$ cat config.mk
export PLATFORM = ihp-sg13g2
export DESIGN_NAME = lsu_ctrl_mo
export DESIGN_NICKNAME = d
export VERILOG_FILES = /design/src/rtl/lsu_ctrl_mo.sv
export SDC_FILE = /design/constraint.sdc
export NUM_CORES = 1
export LEC_CHECK = 0
export BUFFER_PORTS_ARGS = -buffer_cell sg13g2_buf_2
export CORE_MARGIN = 22
export CORE_UTILIZATION = 42
export CTS_CLUSTER_SIZE = 6
export DETAILED_ROUTE_END_ITERATION = 10
export PLACE_DENSITY = 0.8
export SLEW_MARGIN = 15
export SYNTH_ARGS = -nofsm -noshare
export SYNTH_HDL_FRONTEND = slang
export SYNTH_SLANG_ARGS = --single-unit
export TNS_END_PERCENT = 5
$ cat constraint.sdc
create_clock -name clk -period 1.4 [get_ports clk]
set_clock_uncertainty 0.15 [all_clocks]
set_input_delay 0.14 -clock clk [delete_from_list [all_inputs] [get_ports clk]]
set_output_delay 0.14 -clock clk [all_outputs]
set_load 0.02 [all_outputs]
$ cat src/rtl/lsu_ctrl_mo.sv
// lsu_ctrl_mo: LSU control stage between AGU and DTCM with in-order outstanding tracking
//   Ports:
//     clk, rst_n                     clock, asynchronous active-low reset
//     agu_cmd_*                      AGU request (valid/ready, read, addr, wdata, itag, usign, size)
//     dtcm_cmd_*                     DTCM request (word-aligned addr, lane-replicated wdata, byte mask)
//     dtcm_rsp_*                     DTCM response (in order, one per issued access)
//     lsu_o_valid/ready, lsu_o_wbck_* in-order writeback (aligned/extended data, itag, trap flag)
//     lsu_o_outs_cnt                 commands currently in flight
module lsu_ctrl_mo #(
    parameter int XLEN    = 32,
    parameter int AW      = 16,
    parameter int ITAG_W  = 2,
    parameter int OSTD_DP = 2
) (
    input  logic                         clk,
    input  logic                         rst_n,
    input  logic                         agu_cmd_valid,
    output logic                         agu_cmd_ready,
    input  logic                         agu_cmd_read,
    input  logic [AW-1:0]                agu_cmd_addr,
    input  logic [XLEN-1:0]              agu_cmd_wdata,
    input  logic [ITAG_W-1:0]            agu_cmd_itag,
    input  logic                         agu_cmd_usign,
    input  logic [1:0]                   agu_cmd_size,
    output logic                         dtcm_cmd_valid,
    input  logic                         dtcm_cmd_ready,
    output logic                         dtcm_cmd_read,
    output logic [AW-1:0]                dtcm_cmd_addr,
    output logic [XLEN-1:0]              dtcm_cmd_wdata,
    output logic [XLEN/8-1:0]            dtcm_cmd_wmask,
    input  logic                         dtcm_rsp_valid,
    output logic                         dtcm_rsp_ready,
    input  logic [XLEN-1:0]              dtcm_rsp_rdata,
    output logic                         lsu_o_valid,
    input  logic                         lsu_o_ready,
    output logic [XLEN-1:0]              lsu_o_wbck_data,
    output logic [ITAG_W-1:0]            lsu_o_wbck_itag,
    output logic                         lsu_o_wbck_err,
    output logic [$clog2(OSTD_DP+1)-1:0] lsu_o_outs_cnt
);
    localparam int CW = $clog2(OSTD_DP + 1);
    localparam int PW = (OSTD_DP > 1) ? $clog2(OSTD_DP) : 1;

    typedef struct packed {
        logic [ITAG_W-1:0] itag;
        logic              read;
        logic              usign;
        logic [1:0]        size;
        logic [1:0]        off;
        logic              err;
    } info_t;

    info_t          fifo_q [OSTD_DP];
    info_t          head, entry;
    logic [PW-1:0]  wptr_q, wptr_d, rptr_q, rptr_d;
    logic [CW-1:0]  cnt_q, cnt_d;
    logic           full, nonempty, mis, push, pop;
    logic [3:0]     base_mask;
    logic [XLEN-1:0] shifted, ext;

    assign full     = cnt_q == CW'(OSTD_DP);
    assign nonempty = cnt_q != '0;
    assign head     = fifo_q[rptr_q];

    assign mis = (agu_cmd_size == 2'b11) | ((agu_cmd_size == 2'b01) & agu_cmd_addr[0])
               | ((agu_cmd_size == 2'b10) & (|agu_cmd_addr[1:0]));

    // Misaligned commands bypass DTCM entirely, so they only need FIFO space.
    assign agu_cmd_ready  = ~full & (mis | dtcm_cmd_ready);
    assign dtcm_cmd_valid = agu_cmd_valid & ~full & ~mis;
    assign push           = agu_cmd_valid & agu_cmd_ready;
    assign entry          = '{itag: agu_cmd_itag, read: agu_cmd_read, usign: agu_cmd_usign,
                              size: agu_cmd_size, off: agu_cmd_addr[1:0], err: mis};

    assign base_mask      = (agu_cmd_size == 2'b00) ? 4'b0001 : (agu_cmd_size == 2'b01) ? 4'b0011 : 4'b1111;
    assign dtcm_cmd_read  = agu_cmd_read;
    assign dtcm_cmd_addr  = {agu_cmd_addr[AW-1:2], 2'b00};
    assign dtcm_cmd_wmask = agu_cmd_read ? '0 : base_mask << agu_cmd_addr[1:0];
    assign dtcm_cmd_wdata = (agu_cmd_size == 2'b00) ? {4{agu_cmd_wdata[7:0]}}
                          : (agu_cmd_size == 2'b01) ? {2{agu_cmd_wdata[15:0]}} : agu_cmd_wdata;

    // Trapped heads retire without waiting for DTCM; others need the matching response.
    assign lsu_o_valid    = nonempty & (head.err | dtcm_rsp_valid);
    assign dtcm_rsp_ready = nonempty & ~head.err & lsu_o_ready;
    assign pop            = lsu_o_valid & lsu_o_ready;

    assign shifted = dtcm_rsp_rdata >> {head.off, 3'b000};
    assign ext     = (head.size == 2'b00) ? {{24{~head.usign & shifted[7]}}, shifted[7:0]}
                   : (head.size == 2'b01) ? {{16{~head.usign & shifted[15]}}, shifted[15:0]} : shifted;

    assign lsu_o_wbck_data = (lsu_o_valid & head.read & ~head.err) ? ext : '0;
    assign lsu_o_wbck_itag = lsu_o_valid ? head.itag : '0;
    assign lsu_o_wbck_err  = lsu_o_valid & head.err;
    assign lsu_o_outs_cnt  = cnt_q;

    always_comb begin
        wptr_d = wptr_q;
        rptr_d = rptr_q;
        cnt_d  = cnt_q + CW'(push) - CW'(pop);
        if (push) wptr_d = (wptr_q == PW'(OSTD_DP - 1)) ? '0 : wptr_q + 1'b1;
        if (pop)  rptr_d = (rptr_q == PW'(OSTD_DP - 1)) ? '0 : rptr_q + 1'b1;
    end

    always_ff @(posedge clk or negedge rst_n) begin
        if (!rst_n) begin
            wptr_q <= '0;
            rptr_q <= '0;
            cnt_q  <= '0;
        end else begin
            wptr_q <= wptr_d;
            rptr_q <= rptr_d;
            cnt_q  <= cnt_d;
        end
    end

    always_ff @(posedge clk) begin
        if (push) fifo_q[wptr_q] <= entry;
    end

    a_rsp_when_empty: assert property (@(posedge clk) disable iff (!rst_n) !(dtcm_rsp_valid && !nonempty));
endmodule

# Yosys cells after proc, flatten, opt, wreduce, memory -nomap -nowiden
# Memories as Yosys holds them, arrays and structs flattened.
# Index checks and enable logic that the tools add are counted.
[totals] reg_bits=4 latch_bits=0 ram_bits=18 mem_bits_ro=0 n_memories=1
[op_classes] add_sub_neg=4 multipliers=0 n_div=0 order_cmp=0 eq_ne=5 shift=2 muxes=13 bitwise=23 n_reduce_logical=4
[memory_table] name="fifo_q" depth=2 word_bits=9 rd=1 rd_clocked_by_memory_dff=0 wr=1 line_no="53" text="info_t fifo_q [OSTD_DP];"
[ops] cell="32-bit two-way mux" n=5
[ops] cell="32-bit by 5-bit right shift with 32-bit output" n=1
[ops] cell="1-bit AND" n=15
[ops] cell="4-bit two-way mux" n=3
[ops] cell="2-bit == test, second input constant" n=3
[ops] cell="2-bit by 1-bit == test with 1-bit output, second input constant" n=2
[ops] cell="2-bit zero test" n=2
[ops] cell="1-bit two-way mux" n=4
[ops] cell="1-bit inverter" n=4
[ops] cell="1-bit bitwise OR" n=4
[ops] cell="4-bit by 2-bit << shifter with 4-bit output" n=1
[ops] cell="1-bit adder, second input constant" n=2
[ops] cell="2-bit by 1-bit adder with 2-bit output" n=1
[ops] cell="2-bit two-way mux" n=1
[ops] cell="2-bit nonzero test" n=1
[ops] cell="2-bit OR reduction" n=1
[ops] cell="2-bit by 1-bit subtractor with 2-bit output" n=1

# Longest topological paths before layout
# Gate-level depths: netlist of the first run.
[logic_depth] word_depth=9 depth_mapped=9

# Worst setup path after synthesis of the first run
# Ideal clock, no wire load.
[synth_path] path_kind="reg-to-output" start="register rptr_q" end="output lsu_o_wbck_data[21]" arrival_time_ns=1.201 t_required_ns=1.110 path_slack_ns=-0.091 stages_incl_launch_ff=10 cell_sequence="dfrbpq_1 -> buf_8 -> mux2_1 -> buf_4 -> mux2_1 -> a22oi_1 -> and3_1 -> buf_4 -> buf_8 -> a21o_1"
[synth_between] elab_chain_len=6 elab_cells_between_ends=15 cone_classes="eq/ne: 1; shift: 1; mux: 3; bitwise: 8; reduce/logical: 1; memory: 1"
[synth_lines] item="from (decl)" line_no="55" text="logic [PW-1:0] wptr_q, wptr_d, rptr_q, rptr_d;"
[synth_lines] item="from (signal assigned)" line_no="111" text="rptr_q <= rptr_d;"
[synth_lines] item="memory read 2 x 9 bit (*)"
[synth_lines] item="32-bit by 5-bit right shift with 32-bit output, or another cell as far along" line_no="87" text="assign shifted = dtcm_rsp_rdata >> {head.off, 3'b000};"
[synth_lines] item="1-bit AND, on equally long branches" line_no="89, 83"
[synth_lines] item="32-bit two-way mux / 1-bit AND (equally long branches)" line_no="89, 91"
[synth_lines] item="32-bit two-way mux / 1-bit AND (equally long branches)" line_no="88, 91"
[synth_lines] item="32-bit two-way mux (*)" line_no="91" text="assign lsu_o_wbck_data = (lsu_o_valid & head.read & ~head.err) ? ext : '0;"
[synth_lines] item="to (decl)" line_no="36" text="output logic [XLEN-1:0] lsu_o_wbck_data,"
# Every way passes the cells marked *; elsewhere a longest branch is shown, timed or not.

# Worst setup path after layout of the first run
[layout_path] start="register rptr_q" end="output lsu_o_wbck_data[30]"
# The elaborated chain is that of the path after synthesis.

==> results.json, run 1 <==
{
  "status": "complete, but fails checks",
  "failed_checks": "setup timing",
  "antenna_found_initial": 0,
  "pre_cts_slack_ps": -141,
  "start_kind": "register",
  "grt_pass1_vias": 2992,
  "worst_ep_required_time_ps": 1110,
  "peakVddDrop_v": 0.00734,
  "fanout_violations": 0,
  "synth-main-ff-cell": "dfrbpq_1",
  "slew_viol_final": 0,
  "cts_buffers": 5,
  "path_cells": "buf_8, nor2b_2, a22oi_1, o21ai_1, buf_4, o21ai_1, a21o_1, buf_8",
  "setup_violations": 35,
  "drc": 0,
  "cts_htree_levels": 2,
  "wl_metal3_mm": 7.08,
  "dp_hpwl_mm": 12.3,
  "maxSlewHeadroom_pct": 92.4,
  "clock_sinks": 22,
  "fin_util_pct": 65.2,
  "synth_top_cell_area_share_pct": 23.9,
  "synth_warnings": 1,
  "ant_nets": 0,
  "coreArea_um2": 10600,
  "fin_crit_sh_pct": 121,
  "final_cell_mix": "buf_2 (154), mux2_1 (59), buf_1 (34)",
  "wire_per_inst_um": 27.0,
  "grt_pass1_wl_mm": 20.7,
  "yosys.area_share.simple_pct": 20.5,
  "ys_seq_area_share_pct": 23.6,
  "fin_crit_ps": 1690,
  "path_class": "reg2out",
  "synthXorXnorAreaFrac_pct": 1.59,
  "clk_latency_ps": 190,
  "metal4_length_um": 599,
  "grt_max_degree": 9,
  "power_mw": 5.80,
  "gr-usage-all-layers_pct": 8.45,
  "netlist_area_um2": 4560,
  "hold_viol": 0,
  "routed_wl_mm": 14.7,
  "cellPowerDensity_nw_per_um2": 842,
  "synth-compound-area-share_pct": 19.1,
  "nets": 636,
  "synth.area.top_cells": "mux2_1 (24%), dfrbpq_1 (24%), o21ai_1 (6.0%), buf_1 (5.9%), a21oi_1 (5.2%)",
  "die_y_um": 148,
  "netlist_instances": 345,
  "rows": 27,
  "gp_congestion": 0.659,
  "fmax_mhz": 590,
  "grt_overflow_total": 0,
  "worstMarginPinSlew_ps": 191,
  "portBuffers": 155,
  "synth-seq-cells": 22,
  "arrival_ps": 1400,
  "wl_metal2_mm": 7.01,
  "crit_fanout": 8,
  "vias_per_cell": 5.52,
  "num_antenna_cells": 0,
  "tapCellCount": 0,
  "synth_area_leader_cell": "mux2_1",
  "synth_comb_area_leader": "multiplexers",
  "final_common_cell": "buf_2",
  "hold_class": "in2async",
  "die_w_um": 148,
  "cap_violations": 0,
  "post_synth_num_cell_types": 28,
  "first_pass_iters": 4,
  "muxShareOfSynthArea_pct": 23.9,
  "path_clk_slew_ps": 40,
  "drt_iter0_drc": 152,
  "routed-via-count": 3002,
  "cts_root_buf": "buf_4",
  "crit_path_top_delay_cell": "dfrbpq_2",
  "drive_gt1_share_pct": 40.4,
  "cts_tree": "done",
  "slowest_delay_ps": 220,
  "syn_to_final_growth_pct": 51.1,
  "setup_ws_ps": -294,
  "clk_path_buf_depth": 2,
  "initial_utilization_pct": 43.1,
  "rsz0062_at_grt": "true",
  "syn_area_per_cell_um2": 13.2,
  "ioPinCount": 186,
  "p_leak_nw": 292,
  "end_kind": "primary output",
  "dieArea_um2": 22000
}
synthesized netlist by cell type, drive strengths merged, types with 2 or more instances:
library cell,count
and3,2
o21ai,30
nand2,15
xnor2,4
nand3b,8
a221oi,2
and2,15
nor2,30
nor2b,3
nor3,14
mux2,60
inv,12
nand2b,13
buf,51
dfrbpq,22
a21o,17
a22oi,11
a21oi,26
or2,6
layer usage:
layer | vias to the layer above | GRT usage [%] | part of all wire, %
Metal5 | - | 0 | 0
Metal4 | 0 | 0.128 | 4.1
Metal3 | 100 | 14.2 | 48
Metal2 | 1335 | 20.2 | 48
Metal1 | 1567 | - | -
registers in the layout (all words and copies together), names as in the netlist:
signal,count
lsu_o_outs_cnt,2
fifo_q,18
wptr_q,1
rptr_q,1
where the power goes:
part	internal, mW	switching, mW
clock network	0.136	0.134
registers	1.30	0.166
logic	2.17	1.90
cell type report:
class | count | area, um2
Fill cell | 537 | 3690
Timing Repair Buffer | 225 | 2430
Multi-Input combinational cell | 258 | 3090
Clock inverter | 2 | 10.9
Tie cell | 20 | 145
Sequential cell | 22 | 1080
Clock buffer | 5 | 72.6
Inverter | 12 | 65.3
metrics by stage:
stage               instance area [um2]  setup TNS [ps]  hold WS, ps  std cells
global placement                   6270           -1360          130        528
floorplan                          4730            -748         87.0        363
CTS                                6700           -6660        0.179        541
detailed placement                 6270           -2620          130        528
global route                       6900          -10780         2.68        544
finish                             6900           -7630         5.46        544
critical path: cells and delay by family, from the launching register on:
family / cells / cell delay [ps]
flops: 1 / 220
compound gates: 4 / 510
simple gates: 1 / 130
buf+inv: 3 / 350
path summary, 6_finish.rpt:
check | startpoint | end | slack [ps] | cells after the start
worst max-delay path | rptr_q | lsu_o_wbck_data[30] | -290 | 8
worst min-delay path | rst_n | lsu_o_outs_cnt[0] | 5 | 1
max in group asynchronous | rst_n | rptr_q | 1070 | 1
worst max register to register | rptr_q | lsu_o_outs_cnt[1] | 90 | 8
worst min register to register | wptr_q | wptr_q | 160 | 1
min in group clk | lsu_o_ready | lsu_o_outs_cnt[0] | 30 | 3
cells by family (layout without fill, tap and decap cells):
| logic type | after synthesis | count (layout) |
|---|---|---|
| multiplexers | 60 | 60 |
| XOR/XNOR | 5 | 5 |
| flip-flops | 22 | 22 |
| other | 2 | 20 |
| AO/OA/AOI/OAI | 86 | 86 |
| buffers and inverters | 63 | 244 |
| AND/OR/NAND/NOR | 107 | 107 |
what timing repair did:
item,CTS,global route
gates resized for setup,33,21
pin swaps,19,18
setup buffers,3,3
setup endpoints to repair,35,43
hold endpoints to repair,5,0
hold buffers,3,0
Power figures use the tool's default switching activity.
==> run 2: changes to the inputs <==
--- a/config.mk
+++ b/config.mk
@@ -10,7 +10,7 @@
 export CORE_UTILIZATION = 42
 export CTS_CLUSTER_SIZE = 6
 export DETAILED_ROUTE_END_ITERATION = 10
-export PLACE_DENSITY = 0.8
+export PLACE_DENSITY = 0.84
 export SLEW_MARGIN = 15
 export SYNTH_ARGS = -nofsm -noshare
 export SYNTH_HDL_FRONTEND = slang
==> run 2 against run 1 <==
The run still ends with setup timing unresolved. Total power down 2.5%. Final area stayed put. Register-to-register slack lost 20 ps. Final cell count is 1.1% higher. Sequential cell count unchanged. Non-clock buffer count increased by 6. Wire length is 0.28% lower. Via count fell by 0.33%. Global-route usage rose by 0.055 points. Combinational power fell by 3%. Setup slack improved by 30 ps. Largest cell class unchanged.
==> results.json, run 2 (synthesis gave the netlist of run 1 again) <==
{
  "status": "complete, but fails checks",
  "failed_checks": "setup timing",
  "crit_fanout": 6,
  "routed_wl_mm": 14.6,
  "slowest_delay_ps": 220,
  "setup_violations": 35,
  "maxSlewHeadroom_pct": 91.7,
  "cap_violations": 0,
  "fin_area_um2": 6900,
  "min_from": "agu_cmd_read",
  "gr-usage-all-layers_pct": 8.50,
  "hold_viol": 0,
  "fin_crit_ps": 1660,
  "initial_utilization_pct": 43.1,
  "drt_iter0_drc": 147,
  "hold_depth": 2,
  "start_kind": "register",
  "grt_max_degree": 9,
  "vias_per_cell": 5.44,
  "cts_buffers": 5,
  "slew_viol_final": 0,
  "grt_overflow_total": 0,
  "num_antenna_cells": 0,
  "worstMarginPinSlew_ps": 207,
  "gp_congestion": 0.637,
  "path_cells": "mux2_2, buf_1, nor2_2, o21ai_1, buf_2, buf_2, o21ai_1, a21o_1, buf_8",
  "regToRegEndpoint": "fifo_q[0][8]",
  "drive_gt1_share_pct": 39.1,
  "p_leak_nw": 291,
  "ant_nets": 0,
  "hold_class": "in2reg",
  "rsz0062_at_grt": "true",
  "r2r_setup_slack_ps": 70,
  "fmax_mhz": 601,
  "wire_per_inst_um": 26.6,
  "coreArea_um2": 10600,
  "clk_latency_ps": 190,
  "fanout_violations": 0,
  "drc": 0,
  "routed-via-count": 2992,
  "dieArea_um2": 22000,
  "ioPinCount": 186,
  "portBuffers": 155,
  "peakVddDrop_v": 0.0182,
  "clock_sinks": 22,
  "dp_hpwl_mm": 12.4,
  "clk_path_buf_depth": 2,
  "path_class": "reg2out",
  "cts_htree_levels": 2,
  "fin_crit_sh_pct": 119,
  "power_mw": 5.66,
  "setup_ws_ps": -264,
  "final_cell_mix": "buf_2 (155), mux2_1 (59), buf_1 (40)",
  "regMostFlops": "fifo_q",
  "largest_reg_flops": 18,
  "setup_tns_ps": -7000,
  "dpl_cell_area_um2": 6230,
  "r2r-start": "lsu_o_outs_cnt[0]",
  "hold_end": "fifo_q[0][6]",
  "final_common_cell": "buf_2",
  "worstSetupStartpoint": "rptr_q",
  "cts_tree": "done",
  "antenna_found_initial": 0,
  "grt_pass1_vias": 2985,
  "syn_to_final_growth_pct": 51.1,
  "rows": 27,
  "path_clk_slew_ps": 40,
  "worst_ep_required_time_ps": 1110,
  "grt_pass1_wl_mm": 20.8,
  "final_cells": 550,
  "whs_ps": 38.8,
  "first_pass_iters": 4,
  "cts_root_buf": "buf_4",
  "arrival_ps": 1370,
  "crit_path_top_delay_cell": "dfrbpq_2",
  "tapCellCount": 0,
  "end_kind": "primary output",
  "dp_cells": 532,
  "die_w_um": 148,
  "nets": 642,
  "die_y_um": 148,
  "reg2reg_depth": 6,
  "cellPowerDensity_nw_per_um2": 821
}
==> run 2: cell types whose count changed in the layout (fill, tap and decap cells not counted), sizes merged <==
| cell | delta |
|---|---|
| buf | +5 |
| dlygate4sd3 | +1 |
==> run 2: area by class of cell <==
cell class | instances | area (um2)
Fill cell | 542 | 3690
Multi-Input combinational cell | 258 | 3070
Timing Repair Buffer | 231 | 2450
Sequential cell | 22 | 1080
Tie cell | 20 | 145
Clock buffer | 5 | 72.6
Inverter | 12 | 65.3
Clock inverter | 2 | 10.9
==> run 2: per-stage QoR <==
| step | setup WS, ps | utilization [%] |
|---|---|---|
| 3_5_place_dp | -133 | 58.9 |
| 5_1_grt | -340 | 65.2 |
| 4_1_cts | -241 | 62.9 |
| 6_report | -264 | 65.2 |
| 2_1_floorplan | -45.9 | - |
| 3_3_place_gp | -77.9 | 58.9 |
==> run 2: layer usage <==
layer,wire length [um],GRT usage [%],vias up
Metal1,-,-,1575
Metal2,7010,20.5,1332
Metal3,7090,14.2,85
Metal4,552,0.106,0
Metal5,0,0,-
==> run 2: how the worst max path moves through the flow <==
stage / depth (start not counted) / endpoint / slack, ps
final: 9 / lsu_o_wbck_data[31] / -260
after floorplan: 9 / lsu_o_wbck_data[21] / -50
after global placement: 9 / lsu_o_wbck_data[31] / -80
after global routing: 9 / lsu_o_wbck_data[31] / -340
after detailed placement: 9 / lsu_o_wbck_data[26] / -130
after CTS: 7 / lsu_o_wbck_data[16] / -240
==> run 2: power breakdown <==
part,internal [mW],switching [mW]
clock network,0.136,0.129
logic,2.07,1.87
registers,1.30,0.154
==> run 2: repair_timing <==
action | 4_1_cts | 5_1_grt
setup buffers | 7 | 0
resized for setup | 36 | 23
pin swaps | 5 | 12
hold buffers | 2 | 2
endpoints found under the hold margin | 4 | 5
setup endpoints to repair | 38 | 50
==> run 2: critical path: cells and delay by family (launching register included) <==
kind | cells | cell delay (ps)
buf+inv | 4 | 380
simple gates | 1 | 40
mux | 1 | 210
compound gates | 3 | 330
flops | 1 | 220
==> run 3: changes to the inputs <==
--- a/config.mk
+++ b/config.mk
@@ -6,6 +6,7 @@
 export NUM_CORES = 1
 export LEC_CHECK = 0
 export BUFFER_PORTS_ARGS = -buffer_cell sg13g2_buf_2
+export CORE_ASPECT_RATIO = 0.75
 export CORE_MARGIN = 22
 export CORE_UTILIZATION = 42
 export CTS_CLUSTER_SIZE = 6
==> run 3 against run 2 <==
The flow still finishes with violations (setup timing). Setup slack worse by 37 ps. Total power fell by 3.5%. First-iteration DRC count is 130% higher. Core utilization down 2.2 points. Clock-buffer cell count did not move. Via count up 4.6%. Die area rose by 0.43%. Sequential cell count unchanged. Sequential share of layout area rose by 0.81 points. Combinational power decreased by 5.3%. Final cell count fell by 1.8%. Global-route usage up 0.42 points. Critical path type unchanged. Critical endpoint is now lsu_o_wbck_data[22].
==> results.json, run 3 (synthesis gave the netlist of run 1 again) <==
{
  "p_seq_share_pct": 26.5,
  "slew_viol_final": 0,
  "routed_wl_mm": 15.4,
  "final_cell_mix": "buf_2 (169), mux2_1 (59), buf_1 (33)",
  "fin_util_pct": 62.9,
  "grt_max_degree": 9,
  "dieArea_um2": 22100,
  "dp_hpwl_mm": 13.0,
  "path_clk_slew_ps": 40,
  "largest_reg_flops": 18,
  "worstMarginPinSlew_ps": 197,
  "cap_violations": 0,
  "status": "complete, but fails checks",
  "drc": 0,
  "maxSlewHeadroom_pct": 92.1,
  "arrival_ps": 1410,
  "nets": 632,
  "first_pass_iters": 5,
  "fin_crit_ps": 1700,
  "hold_viol": 0,
  "tapCellCount": 0,
  "vias_per_cell": 5.80,
  "portBuffers": 155,
  "grt_overflow_total": 0,
  "whs_ps": 7.26,
  "p_int_mw": 3.32,
  "rows": 23,
  "crit_fanout": 5,
  "fanout_violations": 0,
  "cts_root_buf": "buf_4",
  "syn_to_final_growth_pct": 43.9,
  "hold_class": "in2async",
  "die_w_um": 164,
  "reg2reg_depth": 7,
  "ioPinCount": 186,
  "p_switching_mw": 2.14,
  "switching_share_pct": 39.2,
  "failed_checks": "setup timing",
  "pre_cts_slack_ps": -135,
  "cts_htree_levels": 2,
  "grt_pass1_wl_mm": 22.1,
  "setup_ws_ps": -301,
  "dp_cells": 527,
  "final_cells": 540,
  "regMostFlops": "fifo_q",
  "die_y_um": 134,
  "num_antenna_cells": 0,
  "clk_latency_ps": 190,
  "clkPwrFrac_pct": 5.0,
  "start_kind": "register",
  "cellPowerDensity_nw_per_um2": 832,
  "wire_per_inst_um": 28.5,
  "comb_power_share_pct": 68.5,
  "fmax_mhz": 588,
  "p_leak_nw": 294,
  "final_common_cell": "buf_2",
  "peakVddDrop_v": 0.0154,
  "drt_iter0_drc": 331,
  "fin_crit_sh_pct": 122,
  "clk_path_buf_depth": 2,
  "rsz0062_at_grt": "true",
  "grt_pass1_vias": 3029,
  "end_kind": "primary output",
  "cts_tree": "done",
  "gp_congestion": 0.554,
  "nFillCells": 567,
  "path_class": "reg2out",
  "cts_buffers": 5,
  "routed-via-count": 3131,
  "drive_gt1_share_pct": 38.5,
  "coreArea_um2": 10400,
  "initial_utilization_pct": 43.7,
  "regArea_um2": 1080,
  "setup_tns_ps": -7480,
  "ant_nets": 0,
  "worst_ep_required_time_ps": 1110,
  "antenna_found_initial": 0,
  "setup_violations": 32,
  "gr-usage-all-layers_pct": 8.93,
  "clock_sinks": 22,
  "multi_input_area_um2": 3020
}
[run 3: cell count changes in the layout (fill, tap and decap cells not counted), sizes merged]
cell / change
dlygate4sd3: -2
buf: -8
[run 3: power groups by stage]
stage	Clock, mW	Combinational (mW)	Sequential [mW]
finish	0.271	3.74	1.45
detailed placement	0	3.47	1.45
floorplan	0	2.33	1.42
global placement	0	3.35	1.44
global route	0.300	3.98	1.48
CTS	0.276	3.59	1.45
[run 3: cell type report]
| class | count | share of cell area, % |
|---|---|---|
| multi-input cells | 258 | 46.0 |
| repair buffers | 221 | 33.0 |
| clock inverters | 2 | 0.166 |
| flip-flops and latches | 22 | 16.5 |
| inverters | 12 | 0.995 |
| tie cells | 20 | 2.21 |
| clock buffers | 5 | 1.11 |
[run 3: layer usage]
metal / up-vias / GRT usage, % / routed length (um)
Metal1: 1553 / - / -
Metal2: 1430 / 25.0 / 8940
Metal3: 148 / 12.1 / 5570
Metal4: 0 / 0.252 / 858
Metal5: - / 0 / 0
[run 3: timing repair]
| item | in CTS | in global routing |
|---|---|---|
| setup buffers | 1 | 3 |
| gates resized for setup | 18 | 19 |
| cloned | 0 | 0 |
| setup endpoints to repair | 38 | 53 |
| hold endpoints to repair | 0 | 3 |
| hold buffers | 0 | 2 |
| pin swaps | 4 | 7 |
[run 3: metrics by stage]
step | cell area (um2) | power, mW
after CTS | 6410 | 5.31
after global placement | 6220 | 4.79
after detailed placement | 6220 | 4.92
final | 6570 | 5.46
after floorplan | 4730 | 3.76
after global routing | 6570 | 5.76
[run 3: critical path, stage by stage, from the launching register on]
cell      delay [ps]
dfrbpq_2         220
mux2_2           210
mux2_1           150
a22oi_1          120
and3_2           210
buf_2            110
a21o_1            90
buf_2            110
[run 3: path summary, 6_finish.rpt]
kind                       slack [ps]               from             endpoint
max in group asynchronous        1070              rst_n               wptr_q
max                              -300             rptr_q  lsu_o_wbck_data[22]
max reg2reg                       100  lsu_o_outs_cnt[0]         fifo_q[1][0]
min                                 7              rst_n               rptr_q
min reg2reg                       160             wptr_q               wptr_q
min in group clk                   10    agu_cmd_itag[1]         fifo_q[1][8]
